$ cat src/rtl/rggen_irq_coalescer.sv
// Interrupt coalescer: counts newly-set enabled status bits and raises one
// irq when the count reaches a threshold or a holdoff timer expires.
module rggen_irq_coalescer #(
  parameter int unsigned WIDTH       = 8,
  parameter int unsigned COUNT_WIDTH = 8,
  parameter int unsigned TIMER_WIDTH = 16
) (
  input  logic                   i_clk,
  input  logic                   i_rst,
  input  logic [WIDTH-1:0]       i_status,
  input  logic [WIDTH-1:0]       i_enable,
  input  logic [COUNT_WIDTH-1:0] i_threshold,
  input  logic [TIMER_WIDTH-1:0] i_timeout,
  input  logic                   i_ack,
  output logic                   o_irq,
  output logic [COUNT_WIDTH-1:0] o_event_count,
  output logic                   o_busy
);

  localparam int unsigned POP_W = $clog2(WIDTH + 1);
  localparam int unsigned SUM_W = COUNT_WIDTH + POP_W;

  localparam logic [1:0] IDLE    = 2'd0;
  localparam logic [1:0] COLLECT = 2'd1;
  localparam logic [1:0] ASSERT  = 2'd2;

  localparam logic [SUM_W-1:0] CNT_MAX = SUM_W'({COUNT_WIDTH{1'b1}});

  logic [1:0]             state_q, state_d;
  logic [TIMER_WIDTH-1:0] timer_q, timer_d;
  logic [WIDTH-1:0]       prev_q;
  logic [COUNT_WIDTH-1:0] count_d;
  logic                   irq_d;

  logic [WIDTH-1:0]       masked_c;
  logic [WIDTH-1:0]       rise_c;
  logic [POP_W-1:0]       n_rise_c;
  logic [SUM_W-1:0]       sum_c;
  logic [COUNT_WIDTH-1:0] count_next_c;
  logic [COUNT_WIDTH-1:0] rise_sat_c;
  logic [COUNT_WIDTH-1:0] thr_c;
  logic                   hit_c;

  // Edge detection, popcount and saturating event arithmetic.
  always_comb begin
    masked_c = i_status & i_enable;
    rise_c   = masked_c & ~prev_q;
    n_rise_c = '0;
    for (int i = 0; i < int'(WIDTH); i++) begin
      n_rise_c = n_rise_c + POP_W'(rise_c[i]);
    end
    sum_c        = SUM_W'(o_event_count) + SUM_W'(n_rise_c);
    count_next_c = (sum_c > CNT_MAX) ? {COUNT_WIDTH{1'b1}} : COUNT_WIDTH'(sum_c);
    rise_sat_c   = (SUM_W'(n_rise_c) > CNT_MAX) ? {COUNT_WIDTH{1'b1}}
                                                 : COUNT_WIDTH'(n_rise_c);
    thr_c        = (i_threshold == '0) ? COUNT_WIDTH'(1) : i_threshold;
    hit_c        = (count_next_c >= thr_c);
  end

  // Next-state and next-output decode.
  always_comb begin
    state_d = state_q;
    timer_d = timer_q;
    count_d = o_event_count;
    irq_d   = o_irq;
    unique case (state_q)
      IDLE: begin
        if (n_rise_c != '0) begin
          count_d = count_next_c;
          if (hit_c) begin
            state_d = ASSERT;
            irq_d   = 1'b1;
          end else begin
            state_d = COLLECT;
            timer_d = i_timeout;
          end
        end
      end
      COLLECT: begin
        if (masked_c == '0) begin
          // status withdrawn before firing: drop the batch silently
          state_d = IDLE;
          count_d = '0;
        end else begin
          count_d = count_next_c;
          if (hit_c || (timer_q == '0)) begin
            state_d = ASSERT;
            irq_d   = 1'b1;
          end else begin
            timer_d = timer_q - TIMER_WIDTH'(1);
          end
        end
      end
      ASSERT: begin
        if (i_ack || (masked_c == '0)) begin
          irq_d = 1'b0;
          if (n_rise_c != '0) begin
            // an edge arriving with the ack opens a fresh batch
            state_d = COLLECT;
            count_d = rise_sat_c;
            timer_d = i_timeout;
          end else begin
            state_d = IDLE;
            count_d = '0;
          end
        end else begin
          count_d = count_next_c;
        end
      end
      default: begin
        state_d = IDLE;
        count_d = '0;
        irq_d   = 1'b0;
      end
    endcase
  end

  // State and output registers with synchronous reset.
  always_ff @(posedge i_clk) begin
    if (i_rst) begin
      state_q       <= IDLE;
      timer_q       <= '0;
      prev_q        <= '0;
      o_event_count <= '0;
      o_irq         <= 1'b0;
      o_busy        <= 1'b0;
    end else begin
      state_q       <= state_d;
      timer_q       <= timer_d;
      prev_q        <= masked_c;
      o_event_count <= count_d;
      o_irq         <= irq_d;
      o_busy        <= (state_d != IDLE);
    end
  end

endmodule

$ cat config.mk
export PLATFORM = ihp-sg13g2
export DESIGN_NAME = rggen_irq_coalescer
export DESIGN_NICKNAME = d
export VERILOG_FILES = /design/src/rtl/rggen_irq_coalescer.sv
export SDC_FILE = /design/constraint.sdc
export NUM_CORES = 1
export LEC_CHECK = 0
export BUFFER_PORTS_ARGS = -buffer_cell sg13g2_buf_2
export CORE_MARGIN = 24
export CORE_UTILIZATION = 48
export CTS_CLUSTER_SIZE = 4
export DETAILED_ROUTE_END_ITERATION = 10
export PLACE_DENSITY = 0.73
export SLEW_MARGIN = 20
export SYNTH_ARGS = -nofsm -noshare
export SYNTH_HDL_FRONTEND = slang
export SYNTH_SLANG_ARGS = --single-unit
export TNS_END_PERCENT = 30
$ cat constraint.sdc
create_clock -name i_clk -period 3.35 [get_ports i_clk]
set_input_delay 0.335 -clock i_clk [delete_from_list [all_inputs] [get_ports i_clk]]
set_output_delay 0.335 -clock i_clk [all_outputs]
set_load 0.05 [all_outputs]
# ---- After elaboration in Yosys (flattened, before gate mapping)
# Index checks and enable logic that the tools add are counted.
dict set report word_totals {
  reg_bits 36
  out_inout_bits 10
}
dict set report op_classes {
  muxes 27
  bitwise_logic 3
  eq_ne 10
  add_sub_neg 9
  reduce_logical 11
  magnitude_cmp 2
}
# op count
set ops {}
lappend ops {{2-to-1 mux 16 bit} 6}
lappend ops {{case mux 16 bit (3 select lines)} 1}
lappend ops {{2-to-1 mux 8 bit} 5}
lappend ops {{case mux 8 bit (3 select lines)} 1}
lappend ops {{adder 4 x 1 -> 4 bit} 4}
lappend ops {{bitwise AND 8 bit} 2}
lappend ops {{zero test 16 bit} 1}
lappend ops {{zero test 8 bit} 2}
lappend ops {{inequality test 2 bit (second input constant)} 8}
lappend ops {{subtractor 16 x 1 -> 16 bit (second input constant)} 1}
lappend ops {{2-to-1 mux 2 bit} 5}
lappend ops {{adder 8 x 4 -> 9 bit} 1}
lappend ops {{> comparator 9 x 8 -> 1 bit (second input constant)} 1}
lappend ops {{greater-or-equal comparator 8 bit} 1}
lappend ops {{NOT 8 bit} 1}
lappend ops {{AND reduction 7 bit} 1}
lappend ops {{2-to-1 mux 1 bit} 6}
lappend ops {{case mux 2 bit (3 select lines)} 1}
lappend ops {{AND reduction 5 bit} 1}
lappend ops {{adder 3 x 1 -> 4 bit} 1}
lappend ops {{2-to-1 mux 4 bit} 1}
lappend ops {{nonzero test 4 bit} 1}
lappend ops {{adder 2 x 1 -> 3 bit} 1}
lappend ops {{case mux 1 bit (3 select lines)} 1}
lappend ops {{7 further kinds} 8}

# ---- Depth between registers and ports, before layout
dict set report depth {
  depth_word 18
  depth_mapped 21
  mapped_depth_nobuf 15
}

# ---- Worst setup path after synthesis
# Ideal clock, no wire load.
dict set report synth_timing {
  path_kind {input port to flip-flop}
  from {input port i_status[1]}
  to {register timer_q[14]}
  path_slack_ps 228
  required_ps 3222
  path_buffers 5
  cell_stages 20
  arrival_time_ps 2994
  setup_time_ps 128
  path_cell_list {nand3b_1 > buf_4 > xnor2_1 > xor2_1 > mux2_1 > a221oi_1 > buf_4 > xor2_1 > mux2_1 > buf_4 > and4_1 > nor4_1 > a21oi_1 > or4_1 > a22oi_1 > nand3_1 > buf_4 > buf_8 > mux2_1 > o21ai_1}
}
dict set report synth_via {
  elab_chain_len 16
  word_cells_on_any_way 24
  cone_classes {add/sub (8); order compare (2); eq/ne (6); mux (1); bitwise (2); reduce/logical (5)}
}
# item line
set synth_lines {}
lappend synth_lines {{from (decl)} 10} ;# input logic [WIDTH-1:0] i_status,
lappend synth_lines {{bitwise AND 8 bit *} 46} ;# masked_c = i_status & i_enable;
lappend synth_lines {{bitwise AND 8 bit} 47} ;# rise_c = masked_c & ~prev_q;
lappend synth_lines {{adder 1 x 1 -> 2 bit} 50} ;# n_rise_c = n_rise_c + POP_W'(rise_c[i]);
lappend synth_lines {{adder 2 x 1 -> 3 bit} 50}
lappend synth_lines {{adder 3 x 1 -> 4 bit} 50}
lappend synth_lines {{adder 4 x 1 -> 4 bit (4 in series)} 50}
lappend synth_lines {{adder 8 x 4 -> 9 bit} 52} ;# sum_c = SUM_W'(o_event_count) + SUM_W'(n_rise_c);
lappend synth_lines {{> comparator 9 x 8 -> 1 bit} 53} ;# count_next_c = (sum_c > CNT_MAX) ? {COUNT_WIDTH{1'b1}} : COUNT_WIDTH'(sum_c);
lappend synth_lines {{2-to-1 mux 8 bit} 53}
lappend synth_lines {{greater-or-equal comparator 8 bit} 57} ;# hit_c = (count_next_c >= thr_c);
lappend synth_lines {{logical OR 1 bit} 86} ;# if (hit_c || (timer_q == '0)) begin
lappend synth_lines {{inequality test 2 bit (no source line)} -}
lappend synth_lines {{AND reduction 7 bit (no source line) *} -}
lappend synth_lines {{to (signal assigned)} 129} ;# timer_q <= timer_d;
lappend synth_lines {{to (decl)} 30} ;# logic [TIMER_WIDTH-1:0] timer_q, timer_d;
# Mark *: on every way between the ends. The rest lies on a longest branch, timed or not.
# A chain may end at the register's enable or synchronous reset.

# ---- Final worst setup path
dict set report layout_timing {
  from {register prev_q[1]}
  to {register timer_q[14]}
}
dict set report layout_via {
  elab_chain_len 16
  word_cells_on_any_way 20
  cone_classes {add/sub (8); order compare (2); eq/ne (4); mux (1); bitwise (2); reduce/logical (3)}
}
# item line
set layout_lines {}
lappend layout_lines {{from (decl)} 31} ;# logic [WIDTH-1:0] prev_q;
lappend layout_lines {{from (signal assigned)} 130} ;# prev_q <= masked_c;
lappend layout_lines {{NOT 8 bit *} 47}
lappend layout_lines {{bitwise AND 8 bit *} 47}
lappend layout_lines {{adder 1 x 1 -> 2 bit *} 50}
lappend layout_lines {{adder 2 x 1 -> 3 bit *} 50}
lappend layout_lines {{adder 3 x 1 -> 4 bit *} 50}
lappend layout_lines {{adder 4 x 1 -> 4 bit * (4 in series)} 50}
lappend layout_lines {{adder 8 x 4 -> 9 bit} 52}
lappend layout_lines {{> comparator 9 x 8 -> 1 bit} 53}
lappend layout_lines {{2-to-1 mux 8 bit} 53}
lappend layout_lines {{greater-or-equal comparator 8 bit} 57}
lappend layout_lines {{logical OR 1 bit} 86}
lappend layout_lines {{inequality test 2 bit (no source line)} -}
lappend layout_lines {{AND reduction 7 bit (no source line) *} -}
# Marked as above.

==> summary.md <==
| Metric | Value |
|---|---|
| Status | `complete, no violations` |
| CP cell instances | `nand3b_1, xnor2_1, xor2_1, buf_1, xor2_1, and3_2, a22oi_1, a21oi_2, or4_1, a221oi_1, or4_1, nor4_2, a22oi_1, nand3_1, buf_4, buf_1, mux2_1, o21ai_1` |
| Port bufs | `52` |
| Initial Utilization | `0.5043` |
| Metal4 usage | `0.0003501` |
| Num rows | `28` |
| Leakage | `330.2 nW` |
| DRC Markers | `0` |
| Slowest stage delay, CP | `0.27 ns` |
| Clk Latency, worst-skew pair | `0.22 ns` |
| Required @ worst endpoint | `3.44 ns` |
| Critical-path maximum fanout | `8` |
| Skew final | `0.009309 ns` |
| Setup WS post-layout | `0.2466 ns` |
| CP Launch Type | `flop` |
| Pins over their fanout limit | `0` |
| Placed cell count | `547` |
| Sequential Area | `1764 um^2` |
| DR pass1 iterations | `4` |
| First-pass GRT wire length | `19.51 mm` |
| TAP cells | `0` |
| Pwr/cell area | `224.7 nW/um^2` |
| Die width | `158.8 um` |
| Die height | `158.8 um` |
| Worst slew margin | `0.8710` |
| Area Growth Syn to Fin | `15.18%` |
| Max Slew Vio Count | `0` |
| Pre-CTS WS | `0.007716 ns` |
| Root buf cell | `buf_4` |
| Total track usage | `0.06490` |
| Final ANT Viol Nets | `0` |
| Vias/cell | `5.969` |
| # IOs | `53` |
| Worst-path clk slew | `0.05 ns` |
| Crit path DAT | `3.20 ns` |
| Sequential area share after synthesis | `0.2993` |
| Filler instances | `691` |
| CP endpoint kind | `flop` |
| TritonCTS clock tree | `built` |
| Largest net degree at the start of global routing | `9` |
| Setup violations, final | `0` |
| Synth top area cells | `dfrbpq_1 30%, nor2_1 7.3%, a21oi_1 7.2%` |
| Mapped cell area | `5893 um^2` |
| Total CTS buffers | `9` |
| Crit path kind | `reg -> reg` |
| Max Cap Viol | `0` |
| Synth unique cells | `35` |
| Grt peak-use layer | `Metal2` |
| N_diodes | `0` |
| Hold crit path type | `in -> reg` |
| Synth warn | `1` |
| Top_reg_cell synth | `dfrbpq_1` |
| Worst-Margin Slew | `0.3235 ns` |
| Bufs on Longest Clock Path | `2` |
| H-tree levels | `3` |
| Iter 0 DRT Violations | `244` |
| Tcrit/Tclk final | `0.9264` |
| Final Hold Viols | `0` |
| Share of cells above drive strength 1 | `0.1222` |
| FF+latch count, synth | `36` |
| Final GP Congestion | `0.5144` |
| Finished Layout Cells | `573` |
| Total power | `0.001525 W` |
| Vias | `3420` |
| Minimum clock period | `3.103 ns` |
| Cell family with most CP delay | `simple AND/OR/NAND/NOR gates` |
| Post-Synthesis Cells | `464` |
| DIE AREA | `25220 um^2` |
| Global Route Metal2 Usage | `0.1619` |
| WHS | `0.2731 ns` |
| Multi-input logic area | `3669 um^2` |
| Initial antenna violation count | `0` |
| Nets | `614` |
| Area leader, netlist | `dfrbpq_1` |
| Grt total ovfl | `0` |
| Core Region | `11680 um^2` |
| Worst vdd ir | `4.037 mV` |
| Vias in the first global route | `3309` |
| HPWL Detailed | `9.936 mm` |
| Drt wl/cell | `21.74 um` |
| Syn Area/Cell | `12.70 um^2` |
| Critical-path cell with the highest stage delay | `or4_1` |
| Metal3 GRT Util | `0.1036` |
| Peak Freq | `322.2 MHz` |
| Total clock sinks | `36` |
| Area fraction of the dominant cell type after synthesis | `0.2993` |
| Worst Path Buf+Inv | `3` |
| Drt total wl | `12.46 mm` |
==> worst register-to-register path: stages, from the launching register on <==
cell and delay (ns):
dfrbpq_1 0.17, nand3b_1 0.15, xnor2_1 0.17, xor2_1 0.17
buf_1 0.16, xor2_1 0.24, and3_2 0.22, a22oi_1 0.12
a21oi_2 0.16, or4_1 0.20, a221oi_1 0.11, or4_1 0.27
nor4_2 0.16, a22oi_1 0.09, nand3_1 0.06, buf_4 0.13
buf_1 0.14, mux2_1 0.19, o21ai_1 0.09
==> through the flow <==
stage | setup TNS [ns] | utilization | instance area (um^2)
after global placement | 0 | 0.5592 | 6534
after global routing | -0.03323 | 0.5809 | 6788
after CTS | 0 | 0.5722 | 6686
final | 0 | 0.5809 | 6788
after floorplan | 0 | - | 6147
after detailed placement | 0 | 0.5592 | 6534
==> cells in the mapped netlist, types with 2 or more instances <==
master and n:
and3_1 5, a221oi_1 11, a21o_1 11, nor4_2 2, inv_1 25, mux2_1 13
xnor2_1 10, nand3_1 17, o21ai_1 31, nand2_1 42, nor2_1 59, buf_4 6
nor4_1 13, and2_1 12, nor3_1 17, nand3b_1 10, or2_1 7, dfrbpq_1 36
and4_1 3, buf_1 27, a22oi_1 7, nor2b_1 5, xor2_1 4, nand2b_1 17
buf_2 2, or3_1 7, a21oi_1 47, or4_1 9, nand4_1 3
==> flip-flops by register name, summed over array words and instances, names as in the netlist <==
| name | flops |
|---|---|
| o_busy | 1 |
| o_event_count | 8 |
| prev_q | 8 |
| o_irq | 1 |
| timer_q | 16 |
| state_q | 2 |
==> layer usage <==
| layer | wire, um | share of wire |
|---|---|---|
| Metal2 | 6445 | 0.52 |
| Metal3 | 5456 | 0.44 |
| Metal4 | 524 | 0.042 |
| Metal5 | 32 | 0.0026 |
==> kinds of logic after synthesis <==
family | Yosys count | synth area share
compound gates | 108 | 0.1862
xor+xnor | 14 | 0.03448
flops | 36 | 0.2993
mux | 13 | 0.04003
other cells | 1 | 0.001232
simple gates | 231 | 0.3605
buf+inv | 61 | 0.07821
==> area by class of cell <==
type | count | area share
clock buffers | 9 | 0.01925
clock inverters | 4 | 0.003208
inverters | 25 | 0.02005
multi-input cells | 366 | 0.5405
flip-flops and latches | 36 | 0.2598
tie cells | 36 | 0.03849
repair buffers | 97 | 0.1187
==> timing repair <==
item	4_1_cts	5_1_grt
endpoints found under the setup margin	0	13
hold endpoints to repair	0	0
setup buffers	0	13
gates resized for setup	0	2
hold buffers	0	0
==> layout by cell type, fill, tap and decap left out, types with 11 or more instances in the layout <==
cell | netlist | layout
a21o_1 | 11 | 11
a21oi_1 | 47 | 47
a221oi_1 | 11 | 11
and2_1 | 12 | 12
buf_1 | 27 | 44
buf_2 | 2 | 52
dfrbpq_1 | 36 | 36
inv_1 | 25 | 29
mux2_1 | 13 | 13
nand2_1 | 42 | 41
nand2b_1 | 17 | 17
nand3_1 | 17 | 17
nor2_1 | 59 | 58
nor3_1 | 17 | 17
nor4_1 | 13 | 13
o21ai_1 | 31 | 31
tiehi | 1 | 36
==> power breakdown <==
part           switching (W)  internal (W)  total, W
combinational       0.000347      0.000241  0.000589
clock               0.000105      0.000102  0.000207
sequential         0.0000435      0.000685  0.000729
total               0.000496       0.00103   0.00152
==> path summary, 6_finish.rpt <==
path              slack (ns)  cells after the start                     start                  endpoint
hold / removal          0.27                      3               i_status[4]      prev_q[4]$_SDFF_PP0_
hold reg to reg         0.29                      2  timer_q[12]$_SDFFE_PP0P_  timer_q[12]$_SDFFE_PP0P_
setup reg to reg        0.25                     18      prev_q[1]$_SDFF_PP0_  timer_q[14]$_SDFFE_PP0P_
setup / recovery        0.25                     18      prev_q[1]$_SDFF_PP0_  timer_q[14]$_SDFFE_PP0P_
(Power assumes the default switching activity.)
